<file path="src/rtl/mult_host_seq.sv">
// Host-side sequencer for a memory-mapped multiplier peripheral: writes both operands,
// starts the unit, polls status, then reads back the result and count words.
module mult_host_seq #(
  parameter int unsigned STROBE_LEN = 2,
  parameter int unsigned POLL_MAX   = 255,
  parameter logic [15:0] ADDR_A1    = 16'h037F,
  parameter logic [15:0] ADDR_A2    = 16'h0388,
  parameter logic [15:0] ADDR_CTRL  = 16'h03A0,
  parameter logic [15:0] ADDR_W     = 16'h0390,
  parameter logic [15:0] ADDR_L     = 16'h0398
) (
  input  logic        clk,
  input  logic        n_reset,
  input  logic        cmd_valid,
  output logic        cmd_ready,
  input  logic [23:0] cmd_a1,
  input  logic [23:0] cmd_a2,
  output logic        rsp_valid,
  input  logic        rsp_ready,
  output logic [31:0] rsp_w,
  output logic [23:0] rsp_l,
  output logic        rsp_timeout,
  output logic [15:0] saddress,
  output logic        srd,
  output logic        swr,
  output logic [31:0] sdata_in,
  input  logic [31:0] sdata_out
);

  typedef enum logic [3:0] {
    IDLE, WR_A1, WR_A2, WR_GO, RD_STAT, RD_W0, RD_W1, RD_L, RESP
  } state_t;

  // Access phases: 0 = setup, 1..STROBE_LEN = strobe, STROBE_LEN+1 = hold.
  localparam logic [4:0]  STB_LAST = 5'(STROBE_LEN);
  localparam logic [4:0]  HOLD_PH  = 5'(STROBE_LEN + 1);
  localparam logic [15:0] POLL_LIM = 16'(POLL_MAX);

  state_t      state;
  logic [4:0]  phase;
  logic        poll_gap;
  logic [15:0] poll_cnt;
  logic [23:0] a2_q;
  logic [31:0] w_q;

  function automatic logic is_read(input state_t s);
    return (s == RD_STAT) || (s == RD_W0) || (s == RD_W1) || (s == RD_L);
  endfunction

  always_ff @(posedge clk) begin
    if (!n_reset) begin
      state       <= IDLE;
      phase       <= '0;
      poll_gap    <= 1'b0;
      poll_cnt    <= '0;
      a2_q        <= '0;
      w_q         <= '0;
      cmd_ready   <= 1'b0;
      rsp_valid   <= 1'b0;
      rsp_w       <= '0;
      rsp_l       <= '0;
      rsp_timeout <= 1'b0;
      saddress    <= '0;
      sdata_in    <= '0;
      srd         <= 1'b0;
      swr         <= 1'b0;
    end else begin
      case (state)
        IDLE: begin
          if (cmd_valid && cmd_ready) begin
            // a1 goes straight onto the bus; a2 is kept for the second write.
            a2_q        <= cmd_a2;
            rsp_timeout <= 1'b0;
            cmd_ready   <= 1'b0;
            state       <= WR_A1;
            phase       <= '0;
            saddress    <= ADDR_A1;
            sdata_in    <= {8'h0, cmd_a1};
          end else begin
            cmd_ready <= 1'b1;
          end
        end

        RESP: begin
          if (rsp_ready) begin
            rsp_valid <= 1'b0;
            cmd_ready <= 1'b1;
            state     <= IDLE;
          end
        end

        default: begin
          if (state == RD_STAT && poll_gap) begin
            // Idle cycle between status polls is over: set up the next read.
            poll_gap <= 1'b0;
            phase    <= '0;
            saddress <= ADDR_CTRL;
            sdata_in <= '0;
          end else if (phase != HOLD_PH) begin
            phase <= phase + 5'd1;
            srd   <= (phase < STB_LAST) && is_read(state);
            swr   <= (phase < STB_LAST) && !is_read(state);
          end else begin
            // Hold cycle: read data is sampled here and the next access is set up.
            phase    <= '0;
            saddress <= '0;
            sdata_in <= '0;
            case (state)
              WR_A1: begin
                state    <= WR_A2;
                saddress <= ADDR_A2;
                sdata_in <= {8'h0, a2_q};
              end
              WR_A2: begin
                state    <= WR_GO;
                saddress <= ADDR_CTRL;
                poll_cnt <= '0;
              end
              WR_GO: begin
                state    <= RD_STAT;
                saddress <= ADDR_CTRL;
              end
              RD_STAT: begin
                if (sdata_out[1:0] != 2'b11) begin
                  state    <= RD_W0;
                  saddress <= ADDR_W;
                end else if (poll_cnt < POLL_LIM) begin
                  poll_cnt <= poll_cnt + 16'd1;
                  poll_gap <= 1'b1;
                end else begin
                  state       <= RESP;
                  rsp_valid   <= 1'b1;
                  rsp_timeout <= 1'b1;
                  rsp_w       <= '0;
                  rsp_l       <= '0;
                end
              end
              RD_W0: begin
                // First W read returns the previously latched word; discard it.
                state    <= RD_W1;
                saddress <= ADDR_W;
              end
              RD_W1: begin
                state    <= RD_L;
                w_q      <= sdata_out;
                saddress <= ADDR_L;
              end
              RD_L: begin
                state     <= RESP;
                rsp_valid <= 1'b1;
                rsp_w     <= w_q;
                rsp_l     <= sdata_out[23:0];
              end
              default: state <= IDLE;
            endcase
          end
        end
      endcase
    end
  end

endmodule

</file>
<file path="config.mk">
export PLATFORM = ihp-sg13g2
export DESIGN_NAME = mult_host_seq
export DESIGN_NICKNAME = d
export VERILOG_FILES = /design/src/rtl/mult_host_seq.sv
export SDC_FILE = /design/constraint.sdc
export NUM_CORES = 1
export LEC_CHECK = 0
export BUFFER_PORTS_ARGS = -buffer_cell sg13g2_buf_2
export CAP_MARGIN = 20
export CORE_MARGIN = 25
export CORE_UTILIZATION = 45
export CTS_CLUSTER_DIAMETER = 200
export DETAILED_ROUTE_END_ITERATION = 7
export GPL_TIMING_DRIVEN = 0
export PLACE_DENSITY = 0.81
export RECOVER_POWER = 25
export SYNTH_ARGS = -nofsm -noshare
export SYNTH_HDL_FRONTEND = slang
export SYNTH_SLANG_ARGS = --single-unit
</file>
<file path="constraint.sdc">
create_clock -name clk -period 1.4 [get_ports clk]
set_input_delay 0.28 -clock clk [delete_from_list [all_inputs] [get_ports clk]]
set_output_delay 0.28 -clock clk [all_outputs]
set_load 0.01 [all_outputs]
</file>
==> metrics.md, run 1 <==
| Metric | Value |
|---|---|
| Pwr/cell area | `650 nW/µm²` |
| Worst-path cell chain | `buf_8, nor4_2, buf_1, and2_2, nand3_1, buf_4, buf_16, buf_1, buf_8, buf_16, a21o_2, a21oi_2` |
| Routed Wire Length | `51300 µm` |
| Htree depth | `5` |
| Iteration-0 DRC Markers | `940` |
| Dpl cell area | `between 20000 and 25000 µm²` |
| Worst rel slew slack | `0.869` |
| Routed wire length per instance | `32.2 µm` |
| Via count | `9818` |
| Ant diodes | `0` |
| Syn Inst Count | `between 1000 and 1500` |
| Core ar. | `37500 µm²` |
| Vias per Instance | `6.16` |
| Critical path type | `reg -> reg` |
| Setup Viol. Count Final | `104` |
| Max clock buf depth | `3` |
| CP delay by family, top | `buffers and inverters` |
| Worst-margin pin slew | `about 0.33 ns` |
| Register-to-Register Path Depth | `12` |
| Fill cell count | `about 1700` |
| DRT antenna net count | `0` |
| Clk root buf | `buf_8` |
| Vias in the first global route | `around 9100` |
| Well Taps | `0` |
| Final nets | `1667` |
| Crit end category | `flip-flop` |
| # hold bufs at CTS | `0` |
| Register bit total from synthesis | `173` |
| Min-Delay Path Class | `in -> reg` |
| Largest net degree at the start of global routing | `17` |
| YS warnings | `1` |
| Flop2flop setup slack | `-0.19 ns` |
| Post-synth cell types | `37` |
| Req. time, crit path | `about 1.6 ns` |
| Max_cap viols | `0` |
| Commonest cells after routing, fill and taps aside | `buf_2, buf_1, tiehi, dfrbpq_1, buf_8` |
| Overflow after GRT | `0` |
| Reg-to-reg startpoint | `poll_cnt[8]$_SDFFE_PN0P_` |
| Most common cell after layout, fill and taps aside | `buf_2` |
| Startpoint Class | `flip-flop` |
| Cell Area, Synth | `between 15000 and 20000 µm²` |
| Die height | `245 µm` |
| Final period utilization | `1.13` |
| Reg2reg end | `rsp_l[17]$_SDFFE_PN0P_` |
| Hold_ws | `roughly 0.069 ns` |
| Final HPWL DP | `35100 µm` |
| Port Buffers | `177` |
| Initial Util | `0.456` |
| Leak Pwr | `1030 nW` |
| Max-fanout violation count | `1` |
| Data arrival, critical path | `about 1.8 ns` |
| Gr usage total | `0.0992` |
| Fmax | `0.631 GHz` |
| Crit Path Max Fanout | `8` |
| CP Buf/Inv Count | `7` |
| Placement Setup Slack | `-0.919 ns` |
| Post-synthesis sequential area ratio | `0.495` |
| CP peak stage delay | `0.18 ns` |
| Average size of a mapped cell | `17.0 µm²` |
| Final instance area | `about 25000 µm²` |
| Failing checks | `fanout limit, setup timing` |
| Die ar. | `60000 µm²` |
| Clock Sinks | `173` |
| Placed Instances | `~1400` |
| Clock skew | `0.00917 ns` |
| Final Hold Fails | `0` |
| Post-route insts no fill | `1594` |
| Top Ports | `about 190` |
| Peak supply drop | `9.54 mV` |
| GPL Wtd Cong | `0.570` |
| Share of layout cells above drive strength 1 | `0.326` |
| Clock Latency Late Sink | `about 0.38 ns` |
| Worst Slack Setup Final | `-0.185 ns` |
| Unrepaired setup endpoints after global routing | `yes` |
| Number of cell rows | `51` |
| Antenna violations before repair | `0` |
| Final period demand of the worst path | `1.59 ns` |
| Hold path endpoint | `a2_q[17]$_SDFFE_PN0P_` |
| Max-slew violations | `0` |
| Detailed Routing Iterations Pass 1 | `4` |
| Critical-path top delay cell | `dfrbpq_2` |
| Remaining DRCs | `0` |
| First-pass GRT wire length | `slightly below 70000 µm` |
| CTS clk-pin slew, worst paths | `roughly 0.030 ns` |
| Stages on the worst setup path | `12` |
| Multi-input logic area | `7130 µm²` |
| FF+latch area | `8500 µm²` |
| Hold path depth | `3` |
| Synthesis-to-finish area growth | `44.2%` |
| Num CTS Buffers | `49` |
| Outcome | `finished, violations left` |
| Min-delay src | `cmd_a2[17]` |
| CTS tree | `built` |
| Chip width | `245 µm` |
## layer usage
metal   track usage  vias to the layer above  wire (µm)
Metal1            -                     4602          -
Metal2        0.246                     4541      25000
Metal3        0.158                      666      21500
Metal4      0.00198                        9       4780
Metal5            0                        -         73
## what timing repair did
item	4_1_cts	5_1_grt
setup buffers	61	45
endpoints found under the setup margin	170	155
gates resized for setup	175	135
pin swaps	103	71
hold endpoints to repair	0	0
## Yosys cell counts (all sizes together)
cell type / n / share of area
and3: 2 / 0.0015
nand4: 70 / 0.045
nand2: 105 / 0.045
dfrbpq: 173 / 0.50
nor3: 18 / 0.012
or4: 2 / 0.0017
mux2: 34 / 0.036
nor2b: 4 / 0.0021
nor4: 14 / 0.011
and4: 4 / 0.0034
nand3: 52 / 0.028
or3: 3 / 0.0022
xnor2: 2 / 0.0017
a22oi: 16 / 0.010
o21ai: 26 / 0.014
tiehi: 1 / 0.00042
buf: 123 / 0.081
a21o: 58 / 0.047
tielo: 1 / 0.00042
or2: 4 / 0.0021
nand2b: 7 / 0.0037
nand3b: 5 / 0.0037
inv: 79 / 0.025
and2: 41 / 0.022
a21oi: 124 / 0.082
nor2: 26 / 0.012
a221oi: 15 / 0.013
## how the worst max path moves through the flow
stage | end | startpoint | slack (ns)
2_1_floorplan | rsp_w[10]$_SDFFE_PN0P_ | sdata_out[1] | 0.08
3_3_place_gp | rsp_l[12]$_SDFFE_PN0P_ | sdata_out[1] | -0.33
3_5_place_dp | rsp_l[20]$_SDFFE_PN0P_ | state[3]$_SDFFE_PN0P_ | -0.92
4_1_cts | poll_cnt[8]$_SDFFE_PN0P_ | poll_cnt[8]$_SDFFE_PN0P_ | -0.04
5_1_grt | rsp_w[0]$_SDFFE_PN0P_ | poll_cnt[8]$_SDFFE_PN0P_ | -0.25
6_report | rsp_l[17]$_SDFFE_PN0P_ | poll_cnt[8]$_SDFFE_PN0P_ | -0.19
## logic make-up after synthesis
group / share of synthesized area
xor+xnor: 0.00170
flops: 0.495
compound gates: 0.166
simple gates: 0.194
mux: 0.0361
other cells: 0.000849
buf+inv: 0.106
## stage by stage
stage	utilization	total power [W]	setup TNS (ns)
final	0.658	0.0160	-11.89
after global routing	0.658	0.0165	-19.87
after CTS	0.627	0.0150	-0.794
after detailed placement	0.550	0.00959	-73.62
after global placement	0.535	0.00943	-17.76
after floorplan	-	0.00874	0
## tightest hold or removal path, cell delays in order
cell and delay, ns:
buf_2 0.06, nand2_1 0.03, a21oi_1 0.05
## flip-flops by register name, summed over array words and instances, names as in the netlist
name         cells
a2_q            24
cmd_ready        1
phase            5
poll_cnt        16
poll_gap         1
rsp_l           24
rsp_timeout      1
rsp_valid        1
rsp_w           32
saddress         6
sdata_in        24
srd              1
state            4
swr              1
w_q             32
## layout make-up
type | instances | area share
plain buffers | 115 | 0.0629
flip-flops and latches | 173 | 0.344
tie cells | 187 | 0.0550
inverters | 79 | 0.0176
repair buffers | 346 | 0.167
multi-input cells | 632 | 0.289
clock inverters | 13 | 0.00287
clock buffers | 49 | 0.0610
## power breakdown
group	internal, W	switching [W]	total [W]
clock network	0.00342	0.00173	0.00515
logic	0.00173	0.00184	0.00357
registers	0.00717	0.000146	0.00732
total	0.0123	0.00371	0.0160
Note: power is estimated with default switching activity, not from simulation.
==> inputs of run 2 (changes only) <==
--- a/config.mk
+++ b/config.mk
@@ -7,12 +7,11 @@
 export LEC_CHECK = 0
 export BUFFER_PORTS_ARGS = -buffer_cell sg13g2_buf_2
 export CAP_MARGIN = 20
-export CORE_MARGIN = 25
 export CORE_UTILIZATION = 45
 export CTS_CLUSTER_DIAMETER = 200
 export DETAILED_ROUTE_END_ITERATION = 7
 export GPL_TIMING_DRIVEN = 0
-export PLACE_DENSITY = 0.81
+export PLACE_DENSITY = 0.79
 export RECOVER_POWER = 25
 export SYNTH_ARGS = -nofsm -noshare
 export SYNTH_HDL_FRONTEND = slang
==> constraint.sdc (replaced) <==
create_clock -name clk -period 1.89 [get_ports clk]
set_input_delay 0.378 -clock clk [delete_from_list [all_inputs] [get_ports clk]]
set_output_delay 0.378 -clock clk [all_outputs]
set_load 0.01 [all_outputs]
==> run 2 against run 1 <==
  * The flow finishes with violations (fanout limit)
  * Critical path type unchanged
  * Maximum frequency shrank 13%
  * Clock power fell by 27%
  * Flip-flop and latch count unchanged
  * Highest routed layer unchanged
==> metrics.md, run 2 (synthesis gave the netlist of run 1 again) <==
| Metric | Value |
|---|---|
| Setup_tns | `0 ns (+11.89 ns)` |
| Most common cell after layout, fill and taps aside | `buf_1` |
| Crit Path Max Fanout | `8 (unchanged)` |
| Commonest cells after routing, fill and taps aside | `buf_1, dfrbpq_1, tiehi, buf_2, nand2_1` |
| Remaining DRCs | `0 (unchanged)` |
| Routed Wire Length | `41100 µm (-20%)` |
| Worst rel slew slack | `0.873 (+0.00455)` |
| Data arrival, critical path | `2.06 ns (+0.23 ns)` |
| Flop2flop setup slack | `0.07 ns (+0.26 ns)` |
| Vias in the first global route | `8885 (-2.7%)` |
| Overflow after GRT | `0 (unchanged)` |
| Max-fanout violation count | `1 (unchanged)` |
| DRT antenna net count | `0 (unchanged)` |
| Fmax | `0.550 GHz (-13%)` |
| Reg-to-reg startpoint | `state[1]$_SDFFE_PN0P_` |
| Register-to-Register Path Depth | `10 (-2)` |
| Clk root buf | `buf_8` |
| Post-route insts no fill | `1512 (-5.1%)` |
| Reg2reg end | `w_q[21]$_SDFFE_PN0P_` |
| Iteration-0 DRC Markers | `490 (-48%)` |
| Initial Util | `0.456 (unchanged)` |
| Via count | `8622 (-12%)` |
| Critical path type | `reg -> reg` |
| Final period demand of the worst path | `1.82 ns (+0.232 ns)` |
| Share of layout cells above drive strength 1 | `0.228 (-0.0980)` |
| CTS tree | `built` |
| Core ar. | `37500 µm² (unchanged)` |
| Clock Latency Late Sink | `0.38 ns (about the same)` |
| Vias per Instance | `5.70 (-7.4%)` |
| Clock Sinks | `173 (unchanged)` |
| Number of cell rows | `51 (unchanged)` |
| Final HPWL DP | `33200 µm (-5.5%)` |
| Hold path endpoint | `a2_q[12]$_SDFFE_PN0P_` |
| Largest net degree at the start of global routing | `17 (unchanged)` |
| Dpl cell area | `20600 µm² (unchanged)` |
| Placed Instances | `1448 (unchanged)` |
| Final Hold Fails | `0 (unchanged)` |
| Port Buffers | `177 (unchanged)` |
| Regs by FF count | `rsp_w (32), w_q (32)` |
| Hold path depth | `3 (unchanged)` |
| Die ar. | `52900 µm² (-12%)` |
| Detailed Routing Iterations Pass 1 | `5 (+1)` |
| Antenna violations before repair | `0 (unchanged)` |
| Final period utilization | `0.961 (-0.171)` |
| Pwr/cell area | `488 nW/µm² (-25%)` |
| Final instance area | `22200 µm² (-10%)` |
| Top Ports | `193 (unchanged)` |
| Hold_ws | `0.177 ns (+0.108 ns)` |
| Max_cap viols | `0 (unchanged)` |
| Die height | `230 µm (-6.1%)` |
| Max clock buf depth | `3 (unchanged)` |
| First-pass GRT wire length | `62000 µm (-9.9%)` |
| Req. time, crit path | `2.14 ns (+0.50 ns)` |
| Leak Pwr | `1090 nW (+5.6%)` |
| Startpoint Class | `flip-flop` |
| Setup Viol. Count Final | `0 (-100%)` |
| Routed wire length per instance | `27.2 µm (-15%)` |
| Well Taps | `0 (unchanged)` |
| Chip width | `230 µm (-6.1%)` |
| Failing checks | `fanout limit` |
| Final nets | `1585 (-4.9%)` |
| Ant diodes | `0 (unchanged)` |
| Clock skew | `0.0108 ns (+0.00168 ns)` |
| Min-Delay Path Class | `in -> reg` |
| Final design utilization | `0.591 (-0.0672)` |
| Worst-margin pin slew | `0.318 ns (-0.0114 ns)` |
| Min-delay src | `cmd_a2[12]` |
| Crit end category | `flip-flop` |
| Outcome | `finished, violations left` |
| GPL Wtd Cong | `0.587 (+2.9%)` |
| Synthesis-to-finish area growth | `29.5%` |
| Num CTS Buffers | `49 (unchanged)` |
| CTS clk-pin slew, worst paths | `0.03 ns (about the same)` |
| Max-slew violations | `0 (unchanged)` |
| Gr usage total | `0.102 (+0.00323)` |
| Peak supply drop | `9.08 mV (-4.9%)` |
| Htree depth | `5 (unchanged)` |
-- run 2: cell count changes in the layout (fill, tap and decap cells not counted), moves of 12 or more --
cell,change
a21oi_2,-28
a21oi_1,+28
dfrbpq_2,-12
dfrbpq_1,+12
nand2_1,+24
buf_16,-19
buf_2,-25
buf_8,-49
buf_1,+12
nand2_2,-24
-- run 2: worst max-delay path by stage --
stage	start	to	slack, ns	depth (start not counted)
after detailed placement	sdata_out[1]	rsp_w[16]$_SDFFE_PN0P_	-0.52	11
after CTS	state[3]$_SDFFE_PN0P_	rsp_w[19]$_SDFFE_PN0P_	0.004	11
after global routing	state[1]$_SDFFE_PN0P_	w_q[21]$_SDFFE_PN0P_	-0.0004	10
after floorplan	sdata_out[1]	rsp_w[10]$_SDFFE_PN0P_	0.47	8
after global placement	sdata_out[1]	rsp_l[11]$_SDFFE_PN0P_	0.02	9
final	state[1]$_SDFFE_PN0P_	w_q[21]$_SDFFE_PN0P_	0.07	10
-- run 2: power breakdown --
part / internal (W) / switching (W)
Sequential: 0.00531 / 0.0000962
Clock: 0.00253 / 0.00122
Combinational: 0.000649 / 0.00101
Total: 0.00849 / 0.00233
-- run 2: critical path, stage by stage (launching register included) --
cell and delay (ns):
dfrbpq_1 0.19, buf_8 0.08, buf_1 0.17, buf_1 0.16, buf_2 0.15, nand4_1 0.19
buf_2 0.17, buf_4 0.10, buf_1 0.19, mux2_1 0.19, and2_1 0.10
-- run 2: layout make-up --
type	instances	area (µm²)
Clock inverter	13	70.8
Tie cell	187	1360
Inverter	79	430
Fill cell	1999	15300
Sequential cell	173	8480
Buffer	123	1380
Timing Repair Buffer	256	2120
Clock buffer	49	1500
Multi-Input combinational cell	632	6810
-- run 2: layer usage --
layer	wire, µm	GRT usage
Metal4	1740	0.00513
Metal2	20700	0.245
Metal5	42	0
Metal3	18700	0.167
-- run 2: repair_timing --
item                                   CTS  global route
setup endpoints to repair               57            58
setup buffers                            2             0
resized for setup                       11            12
hold buffers                             0             0
endpoints found under the hold margin    0             0
pin swaps                                4             8
-- run 2: through the flow --
stage	worst slack (ns)	total power (W)
after floorplan	0.474	0.00647
after global placement	0.0168	0.00696
after detailed placement	-0.524	0.00708
after CTS	0.00444	0.0108
after global routing	-0.000420	0.0112
final	0.0734	0.0108
==> inputs of run 3 (changes only) <==
--- a/config.mk
+++ b/config.mk
@@ -8,6 +8,7 @@
 export BUFFER_PORTS_ARGS = -buffer_cell sg13g2_buf_2
 export CAP_MARGIN = 20
 export CORE_UTILIZATION = 45
+export CTS_BUF_LIST = sg13g2_buf_4 sg13g2_buf_8
 export CTS_CLUSTER_DIAMETER = 200
 export DETAILED_ROUTE_END_ITERATION = 7
 export GPL_TIMING_DRIVEN = 0
==> run 3 against run 2 <==
  * Critical path type unchanged
  * The flow still finishes with violations (fanout limit)
  * Non-clock buffer count rose by 1
  * Core utilization fell by 0.93 points
  * Sequential share of layout area rose by 0.61 points
  * Die area did not move
  * Largest cell class unchanged
  * Critical endpoint is now rsp_w[13]$_SDFFE_PN0P_
  * Critical path depth rose by 3
  * Setup slack improved by 0.0092 ns
  * Sequential power barely moved
==> metrics.md, run 3 (synthesis gave the netlist of run 1 again) <==
| Metric | Value |
|---|---|
| Peak supply drop | `8.89 mV (-2.0%)` |
| Leak Pwr | `1100 nW (+0.72%)` |
| Worst-margin pin slew | `0.311 ns (-0.00733 ns)` |
| Commonest cells after routing, fill and taps aside | `buf_1, dfrbpq_1, tiehi, buf_2, nand2_1` |
| Worst rel slew slack | `0.876 (+0.00292)` |
| GPL Wtd Cong | `0.587 (unchanged)` |
| Gr usage total | `0.101 (-0.00119)` |
| Iteration-0 DRC Markers | `494 (+0.82%)` |
| Pwr/cell area | `463 nW/µm² (-5.2%)` |
| Chip width | `230 µm (unchanged)` |
| CTS clk-pin slew, worst paths | `0.03 ns (about the same)` |
| Number of cell rows | `51 (unchanged)` |
| Final HPWL DP | `33200 µm (unchanged)` |
| Clk root buf | `buf_8` |
| Routed Wire Length | `40700 µm (-1.2%)` |
| Max clock buf depth | `3 (unchanged)` |
| Antenna violations before repair | `0 (unchanged)` |
| Register-to-Register Path Depth | `13 (+3)` |
| Unrepaired setup endpoints after global routing | `no` |
| Final instance area | `21800 µm² (-1.6%)` |
| Core ar. | `37500 µm² (unchanged)` |
| First-pass GRT wire length | `61500 µm (-0.81%)` |
| Synthesis-to-finish area growth | `27.5%` |
| Max-fanout violation count | `1 (unchanged)` |
| Well Taps | `0 (unchanged)` |
| Crit Path Max Fanout | `8 (unchanged)` |
| Placement Setup Slack | `-0.524 ns (unchanged)` |
| Ant diodes | `0 (unchanged)` |
| Htree depth | `5 (unchanged)` |
| Clock Sinks | `173 (unchanged)` |
| Crit end category | `flip-flop` |
| Outcome | `finished, violations left` |
| Detailed Routing Iterations Pass 1 | `4 (-1)` |
| Hold_ws | `0.242 ns (+0.0644 ns)` |
| Min-Delay Path Class | `in -> reg` |
| Most common cell after layout, fill and taps aside | `buf_1` |
| Largest net degree at the start of global routing | `17 (unchanged)` |
| Clock skew | `0.00962 ns (-0.00122 ns)` |
| Num CTS Buffers | `49 (unchanged)` |
| # hold bufs at CTS | `0 (unchanged)` |
| Initial Util | `0.456 (unchanged)` |
| Multi-input logic area | `6810 µm² (unchanged)` |
| Max_cap viols | `0 (unchanged)` |
| Worst Slack Setup Final | `0.0826 ns (+0.00919 ns)` |
| Via count | `8521 (-1.2%)` |
| Failing checks | `fanout limit` |
| Share of layout cells above drive strength 1 | `0.229 (+0.000510)` |
| Port Buffers | `177 (unchanged)` |
| Critical path type | `reg -> reg` |
| CTS tree | `built` |
| Remaining DRCs | `0 (unchanged)` |
| Die height | `230 µm (unchanged)` |
| Setup crit end | `rsp_w[13]$_SDFFE_PN0P_` |
| Setup Viol. Count Final | `0 (unchanged)` |
| Req. time, crit path | `2.06 ns (-0.08 ns)` |
| Dpl cell area | `20600 µm² (unchanged)` |
| Regs by FF count | `rsp_w (32), w_q (32)` |
| Startpoint Class | `flip-flop` |
| Final Power | `0.0101 W (-6.7%)` |
| Final nets | `1586 (+0.063%)` |
| FF+latch area | `8480 µm² (unchanged)` |
| Routed wire length per instance | `26.9 µm (-1.2%)` |
| Final period demand of the worst path | `1.81 ns (-0.00919 ns)` |
| Max-slew violations | `0 (unchanged)` |
| Top Ports | `193 (unchanged)` |
| Flop2flop setup slack | `0.08 ns (about the same)` |
| Die ar. | `52900 µm² (unchanged)` |
| Final period utilization | `0.956 (-0.00486)` |
| Vias per Instance | `5.63 (-1.2%)` |
| DRT antenna net count | `0 (unchanged)` |
| Final Hold Fails | `0 (unchanged)` |
| Reg-to-reg startpoint | `poll_cnt[5]$_SDFFE_PN0P_` |
| Clock Latency Late Sink | `0.31 ns (-0.07 ns)` |
| Overflow after GRT | `0 (unchanged)` |
| Fmax | `0.553 GHz (+0.51%)` |
| Data arrival, critical path | `1.98 ns (-0.08 ns)` |
| Worst Setup SP | `poll_cnt[5]$_SDFFE_PN0P_` |
| Fill cell count | `2041 (+2.1%)` |
| Reg2reg end | `rsp_w[13]$_SDFFE_PN0P_` |
| Vias in the first global route | `8882 (-0.034%)` |
-- run 3: layer usage --
| layer | GRT usage | share of wire | wire length [µm] | vias to the layer above |
|---|---|---|---|---|
| Metal1 | - | - | - | 4429 |
| Metal2 | 0.242 | 0.50 | 20500 | 3825 |
| Metal3 | 0.167 | 0.45 | 18500 | 261 |
| Metal4 | 0.00331 | 0.040 | 1620 | 6 |
| Metal5 | 0 | 0.00079 | 32 | - |
-- run 3: worst min-delay path by stage --
stage,startpoint,slack (ns),depth (start not counted),endpoint
global placement,poll_cnt[15]$_SDFFE_PN0P_,0.27,2,poll_cnt[15]$_SDFFE_PN0P_
floorplan,poll_cnt[14]$_SDFFE_PN0P_,0.25,2,poll_cnt[14]$_SDFFE_PN0P_
detailed placement,poll_cnt[15]$_SDFFE_PN0P_,0.27,2,poll_cnt[15]$_SDFFE_PN0P_
global route,cmd_a2[0],0.21,3,a2_q[0]$_SDFFE_PN0P_
finish,cmd_a2[12],0.24,3,a2_q[12]$_SDFFE_PN0P_
CTS,cmd_a2[12],0.22,3,a2_q[12]$_SDFFE_PN0P_
-- run 3: metrics by stage --
stage / TNS [ns] / instances / utilization
after floorplan: 0 / 1194 / -
after global placement: 0 / 1371 / 0.535
after detailed placement: -16.36 / 1448 / 0.550
after CTS: 0 / 1513 / 0.584
after global routing: 0 / 1513 / 0.582
final: 0 / 1513 / 0.582
-- run 3: area by class of cell --
cell class | count | area share
sequential | 173 | 0.389
multi-input combinational | 632 | 0.312
tie | 187 | 0.0622
clock buffer | 49 | 0.0530
buffer | 123 | 0.0635
inverter | 79 | 0.0197
timing repair buffer | 257 | 0.0972
clock inverter | 13 | 0.00325
-- run 3: timing repair --
item	CTS	global route
setup buffers	3	0
resized for setup	10	12
endpoints found under the hold margin	0	0
pin swaps	5	1
setup endpoints to repair	57	50
-- run 3: worst max-delay path: stages, from the launching register on --
cell and delay (ns):
dfrbpq_1 0.17, buf_4 0.10, and4_1 0.15, buf_2 0.11, nand2_2 0.12, nand3_1 0.09, buf_4 0.11, buf_4 0.12
buf_8 0.09, buf_4 0.13, buf_8 0.09, buf_2 0.11, nand4_1 0.19, a21oi_2 0.11
-- run 3: power by group --
| part | total [W] | switching, W | internal, W |
|---|---|---|---|
| clock | 0.00303 | 0.00111 | 0.00192 |
| combinational | 0.00166 | 0.00101 | 0.000651 |
| sequential | 0.00540 | 0.0000947 | 0.00531 |
